`src/rtl/dco_period_meter.sv`:
```
// dco_period_meter: measures the half-period of an async square wave in clk
// cycles and decodes it to the DCO one-hot control code.
// Ports: clk, rst (async, active-high), en, sig_in (async wave) ->
//   half_period/code/match (last capture), valid (capture pulse),
//   locked (two equal matching captures), timeout (counter saturated).
module dco_period_meter #(
  parameter int SYNC_STAGES = 2,
  parameter int CNT_W       = 8
) (
  input  logic             clk,
  input  logic             rst,
  input  logic             en,
  input  logic             sig_in,
  output logic [CNT_W-1:0] half_period,
  output logic [7:0]       code,
  output logic             match,
  output logic             valid,
  output logic             locked,
  output logic             timeout
);

  typedef enum logic [1:0] {
    IDLE    = 2'd0,
    ARM     = 2'd1,
    MEASURE = 2'd2
  } state_t;

  localparam logic [CNT_W-1:0] CNT_MAX = '1;
  localparam logic [CNT_W-1:0] CNT_ONE = CNT_W'(1);

  state_t                 state;
  logic [SYNC_STAGES-1:0] sync;
  logic                   prev;
  logic                   edge_det;
  logic [CNT_W-1:0]       cnt;
  logic                   have_prev;
  logic [7:0]             dec_code;
  logic                   dec_match;
  logic [31:0]            cnt_ext;

  always_ff @(posedge clk or posedge rst) begin
    if (rst) begin
      sync <= '0;
      prev <= 1'b0;
    end else begin
      sync <= {sync[SYNC_STAGES-2:0], sig_in};
      prev <= sync[SYNC_STAGES-1];
    end
  end

  // Both wave transitions delimit a half-period.
  assign edge_det = sync[SYNC_STAGES-1] ^ prev;

  assign cnt_ext = 32'(cnt);

  // Exact-match decode; 51 is the DCO default setting (code 0x00).
  always_comb begin
    dec_code  = 8'h00;
    dec_match = 1'b1;
    case (cnt_ext)
      32'd4:   dec_code = 8'h01;
      32'd5:   dec_code = 8'h02;
      32'd6:   dec_code = 8'h04;
      32'd7:   dec_code = 8'h08;
      32'd8:   dec_code = 8'h10;
      32'd9:   dec_code = 8'h20;
      32'd10:  dec_code = 8'h40;
      32'd11:  dec_code = 8'h80;
      32'd51:  dec_code = 8'h00;
      default: dec_match = 1'b0;
    endcase
  end

  always_ff @(posedge clk or posedge rst) begin
    if (rst) begin
      state       <= IDLE;
      cnt         <= '0;
      have_prev   <= 1'b0;
      half_period <= '0;
      code        <= 8'h00;
      match       <= 1'b0;
      valid       <= 1'b0;
      locked      <= 1'b0;
      timeout     <= 1'b0;
    end else begin
      valid   <= 1'b0;
      timeout <= 1'b0;
      if (!en) begin
        state  <= IDLE;
        locked <= 1'b0;
      end else begin
        unique case (state)
          IDLE: begin
            state <= ARM;
          end
          ARM: begin
            // Captures never happen here, so clearing every cycle
            // is equivalent to clearing on entry.
            have_prev <= 1'b0;
            if (edge_det) begin
              state <= MEASURE;
              cnt   <= CNT_ONE;
            end
          end
          MEASURE: begin
            if (edge_det) begin
              // Edge wins over saturation on the same cycle.
              half_period <= cnt;
              code        <= dec_code;
              match       <= dec_match;
              valid       <= 1'b1;
              locked      <= dec_match & have_prev &
                             (cnt == half_period);
              have_prev   <= 1'b1;
              cnt         <= CNT_ONE;
            end else if (cnt == CNT_MAX) begin
              timeout <= 1'b1;
              locked  <= 1'b0;
              state   <= ARM;
            end else begin
              cnt <= cnt + CNT_ONE;
            end
          end
          default: state <= IDLE;
        endcase
      end
    end
  end

endmodule

```
`config.mk`:
```
export PLATFORM = ihp-sg13g2
export DESIGN_NAME = dco_period_meter
export DESIGN_NICKNAME = d
export VERILOG_FILES = /design/src/rtl/dco_period_meter.sv
export SDC_FILE = /design/constraint.sdc
export NUM_CORES = 1
export LEC_CHECK = 0
export ABC_AREA = 1
export BUFFER_PORTS_ARGS = -buffer_cell sg13g2_buf_4
export CORE_ASPECT_RATIO = 0.9
export CORE_UTILIZATION = 56
export DETAILED_ROUTE_END_ITERATION = 12
export GPL_TIMING_DRIVEN = 0
export PLACE_DENSITY = 0.8
export SETUP_SLACK_MARGIN = 0.5
export SYNTH_ARGS = -nofsm -noshare
export SYNTH_HDL_FRONTEND = slang
export SYNTH_SLANG_ARGS = --single-unit
```
`constraint.sdc`:
```
create_clock -name clk -period 1.35 [get_ports clk]
set_input_delay 0.27 -clock clk [delete_from_list [all_inputs] [get_ports clk]]
set_output_delay 0.27 -clock clk [all_outputs]
set_load 0.1 [all_outputs]
```
==> flow_metrics.env, run 1 <==
export IMPL_status="finished, final reports clean"
export IMPL_area_growth_pct=58.4
export IMPL_p_int_mw=2.53
export IMPL_critPathCaptureType="register"
export IMPL_final_cells=281
export IMPL_leakagePower_nw=79.0
export IMPL_finalClockSkew_ns=0.00867
export IMPL_grtUsageTotal=0.108
export IMPL_clkTransAtPathRegs_ns=0.05
export IMPL_finalInstanceArea_um2=4610
export IMPL_num_vias=2058
export IMPL_placed_cell_area_um2=3340
export IMPL_postRouteAntennaNets=0
export IMPL_swShare=0.363
export IMPL_cts_sinks=34
export IMPL_cap_violations=0
export IMPL_die_h_um=103
export IMPL_cts_buffer_depth=2
export IMPL_cp_required_ns=1.46
export IMPL_fmax_ghz=0.765
export IMPL_fin_crit_ns=1.31
export IMPL_start_kind="register"
export IMPL_path_common_cell="nand2_1"
export IMPL_setup_ws_ns=0.0437
export IMPL_vdd_drop_max_v=0.0125
export IMPL_grt_max_degree=9
export IMPL_antennaDiodeCount=0
export IMPL_maxSlewViolCount=0
export IMPL_wirelength_um=11400
export IMPL_place_hpwl_um=3990
export IMPL_yosysWarnings=1
export IMPL_crit_type="reg2reg"
export IMPL_cts_buffers=9
export IMPL_die_w_um=111
export IMPL_cts_hold_buf=0
export IMPL_syn_mean_instance_area_um2=15.8
export IMPL_arrival_ns=1.42
export IMPL_slowest_delay_ns=0.20
export IMPL_hold_slack_ns=0.131
export IMPL_layout_nets=280
export IMPL_portBuffers=23
export IMPL_pwr_share_seq=0.460
export IMPL_powerDensity_nw_per_um2=862
export IMPL_gr_total_overflow=0
export IMPL_cts_root_buf="buf_4"
export IMPL_routedWlPerCell_um=40.6
export IMPL_min_period_over_period=0.968
export IMPL_core_um2=4840
export IMPL_power_total_mw=3.98
export IMPL_p_switching_mw=1.44
export IMPL_hold_viol_final=0
export IMPL_rsz0062_at_grt="true"
export IMPL_pwr_share_comb=0.397
export IMPL_via_per_inst=7.32
export IMPL_synth_cell_types=23
export IMPL_drt_iter0_markers=325
export IMPL_h_tree_depth=3
export IMPL_synth_seq_cells=34
export IMPL_nWellTaps=0
export IMPL_io_pins=24
export IMPL_drive_gt1_frac=0.495
export IMPL_gp_congestion=0.469
export IMPL_final_util=0.953
export IMPL_slew_headroom=0.891
export IMPL_worst_pin_slew_ns=0.274
export IMPL_antenna_found_initial=0
export IMPL_ys_seq_area_frac=0.572
export IMPL_tns_ns=0
export IMPL_fp_dieArea_um2=11500
export IMPL_cts_tree="built"
export IMPL_clkPwrFrac=0.142
export IMPL_grt_pass1_vias=1765
export IMPL_crit_fanout=3
export IMPL_clk_latency_ns=0.23
export IMPL_syn_nets=188
export IMPL_finalSetupViolCount=0
export IMPL_num_rows=17
export IMPL_drc_errors=0
export IMPL_syn_inst=184
export IMPL_dr_pass1_iters=4
export IMPL_initial_core_util=0.601
export IMPL_crit_chain="nand2_2 > nor3_2 > buf_2 > nand4_1 > buf_2 > nand2_1 > nand2_2 > nand2_1 > nand2_1 > nand2_1"
export IMPL_pre_cts_slack_ns=-0.0205
export IMPL_grt_pass1_wl_um=13300
export IMPL_min_path_type="in2reg"
export IMPL_crit_path_top_delay_cell="dfrbpq_2"
export IMPL_drv_fanout=0
export IMPL_dp_cells=216
export IMPL_synthesis_area_um2=2910
==> layout make-up <==
type / instances / area (um^2)
multi-input combinational: 127 / 1270
clock inverter: 6 / 32.7
buffer: 3 / 70.8
fill: 81 / 229
clock buffer: 10 / 138
timing repair buffer: 81 / 1250
inverter: 20 / 134
sequential: 34 / 1720
==> synthesized netlist by cell type <==
| cell type | n | area (um^2) |
|---|---|---|
| nor3_1 | 5 | 45.4 |
| xnor2_1 | 3 | 43.5 |
| a21oi_1 | 13 | 118 |
| nor3_2 | 1 | 16.3 |
| dfrbpq_1 | 34 | 1670 |
| nor2_1 | 19 | 138 |
| nor2_2 | 1 | 10.9 |
| nand2_2 | 3 | 32.7 |
| nand2b_1 | 2 | 18.1 |
| nand3b_1 | 2 | 25.4 |
| nand3_1 | 11 | 99.8 |
| nor2b_1 | 3 | 27.2 |
| buf_2 | 1 | 9.07 |
| a21o_1 | 2 | 25.4 |
| and2_1 | 1 | 9.07 |
| o21ai_1 | 21 | 191 |
| nand4_1 | 1 | 10.9 |
| nand2_1 | 36 | 261 |
| buf_1 | 2 | 14.5 |
| a22oi_1 | 1 | 10.8 |
| xor2_1 | 2 | 29.0 |
| inv_2 | 1 | 7.26 |
| inv_1 | 19 | 103 |
==> per-layer routing <==
layer   part of all wire  routed length, um  vias to the layer above  global-route usage
Metal3              0.38               4280                      275               0.145
Metal5            0.0039                 45                        -                   0
Metal4              0.19               2140                       11              0.0171
Metal1                 -                  -                      816                   -
Metal2              0.43               4930                      956               0.293
==> worst max-delay path, delay by kind of cell (launching register included) <==
| kind | cells | cell delay [ns] |
|---|---|---|
| simple gates | 8 | 0.70 |
| buf+inv | 2 | 0.27 |
| flops | 1 | 0.20 |
==> sequential cells by signal, summed over array words and instances, names as in the netlist <==
name and cells:
cnt 8, half_period 8, timeout 1, locked 1, sync 2, state 2
valid 1, match 1, have_prev 1, code 8, prev 1
==> power groups by stage <==
stage / Sequential, mW / Clock [mW] / Combinational [mW]
after detailed placement: 1.78 / 0 / 0.982
after global placement: 1.77 / 0 / 0.950
after CTS: 1.79 / 0.520 / 1.29
after floorplan: 2.19 / 0 / 0.292
final: 1.83 / 0.565 / 1.58
after global routing: 1.84 / 0.602 / 1.63
==> worst paths after layout <==
path / slack (ns) / endpoint / cells after the start / from
worst max-delay path: 0.04 / locked$_DFFE_PP0P_ / 10 / cnt[1]$_DFFE_PP0P_
worst min-delay path: 0.13 / sync[0]$_DFF_PP0_ / 1 / sig_in
worst max register to register: 0.04 / locked$_DFFE_PP0P_ / 10 / cnt[1]$_DFFE_PP0P_
worst min register to register: 0.20 / sync[1]$_DFF_PP0_ / 0 / sync[0]$_DFF_PP0_
max in group asynchronous: 0.56 / code[3]$_DFFE_PP0P_ / 4 / rst
min in group asynchronous: 0.42 / half_period[0]$_DFFE_PP0P_ / 3 / rst
==> cell usage in the layout (no fill, tap or decap), drive strengths merged <==
cell type / count
buf: 94
nand2: 39
dfrbpq: 34
inv: 26
o21ai: 21
nor2: 20
a21oi: 13
nand3: 11
nor3: 6
xnor2: 3
nor2b: 3
nand2b: 2
nand3b: 2
a21o: 2
xor2: 2
nand4: 1
and2: 1
a22oi: 1
==> timing repair <==
item,4_1_cts,5_1_grt
setup buffers,38,11
gates cloned,0,0
hold endpoints to repair,0,0
resized for setup,78,46
pin swaps,20,18
endpoints found under the setup margin,49,51
==> cell families (layout without fill, tap and decap cells) <==
logic type	Yosys count	after routing	share of synthesized area
AND/OR/NAND/NOR	85	85	0.239
AO/OA/AOI/OAI	37	37	0.118
flip-flops	34	34	0.572
buffers and inverters	23	120	0.0461
XOR/XNOR	5	5	0.0249
(Power assumes the default switching activity.)
==> run 2, diff against run 1 <==
RECOVER_POWER = 25   (was default)
==> run 2 against run 1 <==
- sequential power about the same
- final area barely moved
- utilization barely moved
- wire length is essentially flat
- count of clock-buffer cells in the layout stayed put
- clock skew grew 0.0012 ns
- critical path type unchanged
- critical endpoint unchanged
- largest cell class unchanged
==> flow_metrics.env, run 2 (synthesis results as in run 1) <==
export IMPL_status="finished, final reports clean"
export IMPL_antennaDiodeCount=0
export IMPL_arrival_ns=1.41
export IMPL_crit_chain="nand2_2 > nor3_2 > buf_2 > nand4_1 > buf_2 > nand2_1 > nand2_2 > nand2_1 > nand2_1 > nand2_1"
export IMPL_fin_crit_ns=1.30
export IMPL_min_period_over_period=0.960
export IMPL_drc_errors=0
export IMPL_path_common_cell="nand2_1"
export IMPL_routedWlPerCell_um=40.6
export IMPL_powerDensity_nw_per_um2=862
export IMPL_area_growth_pct=58.4
export IMPL_cap_violations=0
export IMPL_pwr_share_seq=0.460
export IMPL_worst_pin_slew_ns=0.274
export IMPL_hold_viol_final=0
export IMPL_start_kind="register"
export IMPL_postRouteAntennaNets=0
export IMPL_worst_path_buf_inv=2
export IMPL_finalSetupViolCount=0
export IMPL_dr_pass1_iters=4
export IMPL_pre_cts_slack_ns=-0.0205
export IMPL_rsz0062_at_grt="true"
export IMPL_setup_ws_ns=0.0542
export IMPL_layout_nets=280
export IMPL_vdd_drop_max_v=0.0106
export IMPL_finalClockSkew_ns=0.00992
export IMPL_clkPwrFrac=0.143
export IMPL_drt_iter0_markers=348
export IMPL_cts_hold_buf=0
export IMPL_antenna_found_initial=0
export IMPL_reg2reg_depth=10
export IMPL_reg2reg_to="locked$_DFFE_PP0P_"
export IMPL_die_w_um=111
export IMPL_crit_path_top_delay_cell="dfrbpq_2"
export IMPL_num_vias=2062
export IMPL_cts_buffer_depth=2
export IMPL_final_cell_mix="35 x buf_1, 29 x dfrbpq_2, 24 x nand2_1, 24 x buf_8, 21 x o21ai_1"
export IMPL_core_um2=4840
export IMPL_portBuffers=23
export IMPL_final_util=0.952
export IMPL_crit_fanout=3
export IMPL_regToRegStartpoint="cnt[1]$_DFFE_PP0P_"
export IMPL_num_rows=17
export IMPL_p_int_mw=2.53
export IMPL_die_h_um=103
export IMPL_slowest_delay_ns=0.20
export IMPL_leakagePower_nw=78.6
export IMPL_clkTransAtPathRegs_ns=0.05
export IMPL_reg_top3="cnt x8, code x8, half_period x8"
export IMPL_maxSlewViolCount=0
export IMPL_hp_start="sync[0]$_DFF_PP0_"
export IMPL_cp_top_family="simple AND/OR/NAND/NOR gates"
export IMPL_swShare=0.363
export IMPL_reg2reg_slack_ns=0.05
export IMPL_grt_pass1_vias=1765
export IMPL_via_per_inst=7.34
export IMPL_place_hpwl_um=3990
export IMPL_min_to="sync[1]$_DFF_PP0_"
export IMPL_gp_congestion=0.469
export IMPL_final_common_cell="buf_1"
export IMPL_min_path_cells=0
export IMPL_critPathCaptureType="register"
export IMPL_gr_total_overflow=0
export IMPL_pwr_share_comb=0.396
export IMPL_grt_max_degree=9
export IMPL_slew_headroom=0.891
export IMPL_clk_latency_ns=0.23
export IMPL_wirelength_um=11400
export IMPL_fp_dieArea_um2=11500
export IMPL_nWellTaps=0
export IMPL_cts_root_buf="buf_4"
export IMPL_cp_required_ns=1.47
export IMPL_grt_pass1_wl_um=13300
export IMPL_io_pins=24
export IMPL_min_path_type="reg2reg"
export IMPL_cts_tree="built"
export IMPL_initial_core_util=0.601
export IMPL_tns_ns=0
export IMPL_drive_gt1_frac=0.484
export IMPL_fmax_ghz=0.772
export IMPL_grtUsageTotal=0.108
export IMPL_drv_fanout=0
export IMPL_p_switching_mw=1.44
export IMPL_crit_type="reg2reg"
export IMPL_cts_sinks=34
export IMPL_h_tree_depth=3
export IMPL_cts_buffers=9
==> run 2: layout make-up <==
type / count / area, um^2
Multi-Input combinational cell: 127 / 1270
Clock inverter: 6 / 32.7
Sequential cell: 34 / 1720
Clock buffer: 10 / 138
Timing Repair Buffer: 81 / 1250
Inverter: 20 / 132
Fill cell: 82 / 230
Buffer: 3 / 70.8
==> run 2: how the worst max path moves through the flow <==
stage	slack (ns)	cells after the start	to	startpoint
floorplan	0.28	8	cnt[2]$_DFFE_PP0P_	cnt[1]$_DFFE_PP0P_
global placement	0.12	8	cnt[6]$_DFFE_PP0P_	cnt[1]$_DFFE_PP0P_
detailed placement	-0.02	9	cnt[2]$_DFFE_PP0P_	cnt[1]$_DFFE_PP0P_
CTS	0.34	9	timeout$_DFF_PP0_	cnt[0]$_DFFE_PP0P_
global route	0.02	10	locked$_DFFE_PP0P_	cnt[1]$_DFFE_PP0P_
finish	0.05	10	locked$_DFFE_PP0P_	cnt[1]$_DFFE_PP0P_
==> run 2: through the flow <==
| stage | area (um^2) | std cells | power, mW | hold slack (ns) |
|---|---|---|---|---|
| floorplan | 2940 | 184 | 2.48 | 0.184 |
| global placement | 3270 | 207 | 2.72 | 0.186 |
| detailed placement | 3340 | 216 | 2.76 | 0.188 |
| CTS | 4250 | 270 | 3.60 | 0.132 |
| global route | 4610 | 281 | 4.07 | 0.212 |
| finish | 4610 | 281 | 3.98 | 0.201 |
==> run 2: worst reg2reg max path, stage by stage, from the launching register on <==
cell      delay (ns)
dfrbpq_2        0.20
nand2_2         0.09
nor3_2          0.18
buf_2           0.13
nand4_1         0.12
buf_2           0.14
nand2_1         0.06
nand2_2         0.06
nand2_1         0.06
nand2_1         0.08
nand2_1         0.05
==> run 2: power by group through the flow <==
stage,clock network (mW),registers [mW],logic [mW]
4_1_cts,0.520,1.79,1.29
3_3_place_gp,0,1.77,0.950
3_5_place_dp,0,1.78,0.982
6_report,0.569,1.83,1.58
2_1_floorplan,0,2.19,0.292
5_1_grt,0.602,1.84,1.63
==> run 2: routing by layer <==
| layer | global-route usage | wire, um | vias to the layer above | share of wire |
|---|---|---|---|---|
| Metal4 | 0.0171 | 2230 | 10 | 0.20 |
| Metal5 | 0 | 46 | - | 0.0040 |
| Metal1 | - | - | 816 | - |
| Metal2 | 0.293 | 4850 | 956 | 0.43 |
| Metal3 | 0.145 | 4270 | 280 | 0.37 |
==> run 2: what timing repair did <==
item | in CTS | in global routing
gates resized for setup | 78 | 46
setup buffers | 38 | 11
pin swaps | 20 | 18
endpoints found under the setup margin | 49 | 51
==> run 3, diff against run 2 <==
GPL_TIMING_DRIVEN = default   (was 0)
==> run 3 against run 2 <==
- the flow now stops in 5_1_grt
- synthesized cell count did not move
- synthesized area did not move
==> flow_metrics.env, run 3 <==
export IMPL_synth_top_cell_by_area="dfrbpq_1"
export IMPL_cts_sinks=34
export IMPL_syn_nets=188
export IMPL_h_tree_depth=3
export IMPL_synth_cell_types=23
export IMPL_die_w_um=111
export IMPL_cts_buffers=9
export IMPL_haltStage="5_1_grt"
export IMPL_yosysWarnings=1
export IMPL_syn_inst=184
export IMPL_synthesis_area_um2=2910
export IMPL_placed_cell_area_um2=3370
export IMPL_io_pins=24
export IMPL_die_h_um=103
export IMPL_synth_comb_area_leader="simple AND/OR/NAND/NOR gates"
export IMPL_firstError="[ERROR DPL-0033] detailed placement checks failed during check placement."
export IMPL_synthTopCellsByArea="dfrbpq_1 57%, nand2_1 9.0%, o21ai_1 6.5%"
export IMPL_yosys_area_share_xor_xnor=0.0249
export IMPL_num_rows=17
export IMPL_cts_buffer_depth=2
export IMPL_cts_hold_buf=0
export IMPL_yosys_area_share_simple=0.239
export IMPL_syn_mean_instance_area_um2=15.8
export IMPL_muxShareOfSynthArea=0
export IMPL_status="did not finish"
export IMPL_worst_ep_kind="register input"
export IMPL_gp_congestion=0.464
export IMPL_synth_compound_area_frac=0.118
export IMPL_ys_seq_area_frac=0.572
export IMPL_grt_worst_endpoint="cnt[2]$_DFFE_PP0P_/D"
export IMPL_antenna_found_initial=0
export IMPL_initial_core_util=0.601
export IMPL_synth_top_cell_area_share=0.572
export IMPL_place_hpwl_um=4110
export IMPL_portBuffers=23
export IMPL_cts_root_buf="buf_4"
export IMPL_synth_seq_cells=34
export IMPL_synth_commonest_cells="36 x nand2_1, 34 x dfrbpq_1, 21 x o21ai_1, 19 x inv_1, 19 x nor2_1"
export IMPL_grt_max_degree=9
export IMPL_synth_flop_cell="dfrbpq_1"
export IMPL_yosysMostFrequentCell="nand2_1"
-- run 3: cell counts after synthesis --
Identical to the previous run, type by type.
-- run 3: per-stage QoR --
step,worst slack [ns],std cells
3_3_place_gp,0.167,216
3_5_place_dp,0.150,216
4_1_cts,0.313,269
2_1_floorplan,0.280,184
-- run 3: what timing repair did --
action	4_1_cts
resized for setup	64
endpoints found under the setup margin	49
gates cloned	0
setup buffers	37
pin swaps	16
-- run 3: cells by family after synthesis --
kind of cell | Yosys count
simple gates | 85
flops | 34
compound gates | 37
xor+xnor | 5
buf+inv | 23
==> run 4, diff against run 3 <==
CORE_AREA = 18 18 109 112   (was default)
CORE_ASPECT_RATIO = default   (was 0.9)
CORE_UTILIZATION = default   (was 56)
DIE_AREA = 0 0 127 130   (was default)
PLACE_DENSITY = default   (was 0.8)
PLACE_DENSITY_LB_ADDON = 0.15   (was default)
SETUP_SLACK_MARGIN = default   (was 0.5)
==> run 4 against run 3 <==
- the flow now finishes without violations
==> flow_metrics.env, run 4 (synthesis results as in run 1) <==
export IMPL_slew_headroom=0.899
export IMPL_cts_buffer_depth=2
export IMPL_final_common_cell="nand2_1"
export IMPL_dr_pass1_iters=4
export IMPL_die_w_um=127
export IMPL_routedWlPerCell_um=22.3
export IMPL_finalClockSkew_ns=0.00682
export IMPL_antenna_found_initial=0
export IMPL_swShare=0.329
export IMPL_num_vias=1371
export IMPL_clkPwrFrac=0.155
export IMPL_place_hpwl_um=4100
export IMPL_gr_total_overflow=0
export IMPL_io_pins=24
export IMPL_cap_violations=0
export IMPL_portBuffers=23
export IMPL_drt_iter0_markers=55
export IMPL_postRouteAntennaNets=0
export IMPL_grt_pass1_wl_um=8520
export IMPL_finalSetupViolCount=0
export IMPL_hold_slack_ns=0.197
export IMPL_crit_type="reg2reg"
export IMPL_grtUsageTotal=0.0475
export IMPL_power_total_mw=3.22
export IMPL_clkTransAtPathRegs_ns=0.04
export IMPL_via_per_inst=5.81
export IMPL_gp_congestion=0.452
export IMPL_min_period_over_period=0.868
export IMPL_layout_nets=236
export IMPL_multi_input_area_um2=1120
export IMPL_grt_pass1_vias=1405
export IMPL_tns_ns=0
export IMPL_pwr_share_comb=0.310
export IMPL_leakagePower_nw=310
export IMPL_antennaDiodeCount=0
export IMPL_drive_gt1_frac=0.161
export IMPL_fp_dieArea_um2=16500
export IMPL_grt_max_degree=9
export IMPL_crit_fanout=8
export IMPL_drv_fanout=0
export IMPL_fin_crit_ns=1.17
export IMPL_pwr_share_seq=0.534
export IMPL_cts_buffers=9
export IMPL_h_tree_depth=3
export IMPL_finalInstanceArea_um2=3520
export IMPL_fmax_ghz=0.854
export IMPL_core_um2=8230
export IMPL_hold_viol_final=0
export IMPL_reg_top3="cnt x8, code x8, half_period x8"
export IMPL_rsz0062_at_grt="false"
export IMPL_maxSlewViolCount=0
export IMPL_drc_errors=0
export IMPL_cts_tree="built"
export IMPL_nWellTaps=0
export IMPL_cts_sinks=34
export IMPL_worst_pin_slew_ns=0.253
export IMPL_num_rows=24
export IMPL_critPathCaptureType="register"
export IMPL_final_cell_mix="36 x nand2_1, 34 x dfrbpq_1, 31 x buf_4, 25 x inv_1, 21 x o21ai_1"
export IMPL_min_path_type="reg2reg"
export IMPL_register_area_um2=1670
export IMPL_nFillCells=514
export IMPL_initial_core_util=0.354
export IMPL_placed_cell_area_um2=3360
export IMPL_area_growth_pct=20.9
export IMPL_cts_root_buf="buf_4"
export IMPL_start_kind="register"
export IMPL_cp_required_ns=1.45
export IMPL_powerDensity_nw_per_um2=916
export IMPL_p_switching_mw=1.06
export IMPL_arrival_ns=1.28
export IMPL_status="finished, final reports clean"
export IMPL_wirelength_um=5260
export IMPL_clk_latency_ns=0.22
export IMPL_die_h_um=130
export IMPL_vdd_drop_max_v=0.00582
export IMPL_p_int_mw=2.16
-- run 4: final timing paths --
check	startpoint	end	slack, ns	depth (start not counted)
min in group asynchronous	rst	locked$_DFFE_PP0P_	0.52	2
hold reg to reg	sync[0]$_DFF_PP0_	sync[1]$_DFF_PP0_	0.20	0
setup / recovery	sync[1]$_DFF_PP0_	cnt[6]$_DFFE_PP0P_	0.18	7
hold / removal	sync[0]$_DFF_PP0_	sync[1]$_DFF_PP0_	0.20	0
setup reg to reg	sync[1]$_DFF_PP0_	cnt[6]$_DFFE_PP0P_	0.18	7
max in group asynchronous	rst	valid$_DFF_PP0_	0.34	4
-- run 4: power by group through the flow --
| stage | clock network (mW) | registers, mW | logic, mW |
|---|---|---|---|
| floorplan | 0 | 2.16 | 0.292 |
| global placement | 0 | 1.73 | 1.00 |
| detailed placement | 0 | 1.74 | 1.00 |
| CTS | 0.518 | 1.72 | 1.00 |
| finish | 0.500 | 1.72 | 1.00 |
| global route | 0.561 | 1.74 | 1.07 |
-- run 4: timing repair --
action / in CTS / in global routing
endpoints found under the setup margin: 0 / 2
setup buffers: 0 / 2
gates resized for setup: 0 / 1
hold buffers: 0 / 0
hold endpoints to repair: 0 / 0
-- run 4: per-stage QoR --
step / util / instances / setup slack [ns]
3_3_place_gp: 0.408 / 219 / 0.153
6_report: 0.428 / 236 / 0.179
5_1_grt: 0.428 / 236 / 0.0458
3_5_place_dp: 0.408 / 219 / 0.0937
4_1_cts: 0.428 / 234 / 0.0911
2_1_floorplan: - / 184 / 0.274
-- run 4: area by class of cell --
cell class | instances | area share
sequential | 34 | 0.473
multi-input combinational | 127 | 0.317
timing repair buffer | 40 | 0.132
clock buffer | 9 | 0.0371
inverter | 20 | 0.0314
clock inverter | 6 | 0.00928
-- run 4: routing by layer --
metal | vias to the layer above | GRT usage | wire length (um)
Metal5 | - | 0 | 0
Metal4 | 0 | 0.00362 | 180
Metal3 | 23 | 0.0703 | 2240
Metal2 | 624 | 0.122 | 2840
Metal1 | 724 | - | -
-- run 4: critical path, cell delays in order, from the launching register on --
cell	delay [ns]
dfrbpq_1	0.19
xnor2_1	0.15
inv_1	0.14
nor2b_2	0.14
nand3_1	0.15
nand2_2	0.11
buf_1	0.11
o21ai_1	0.07
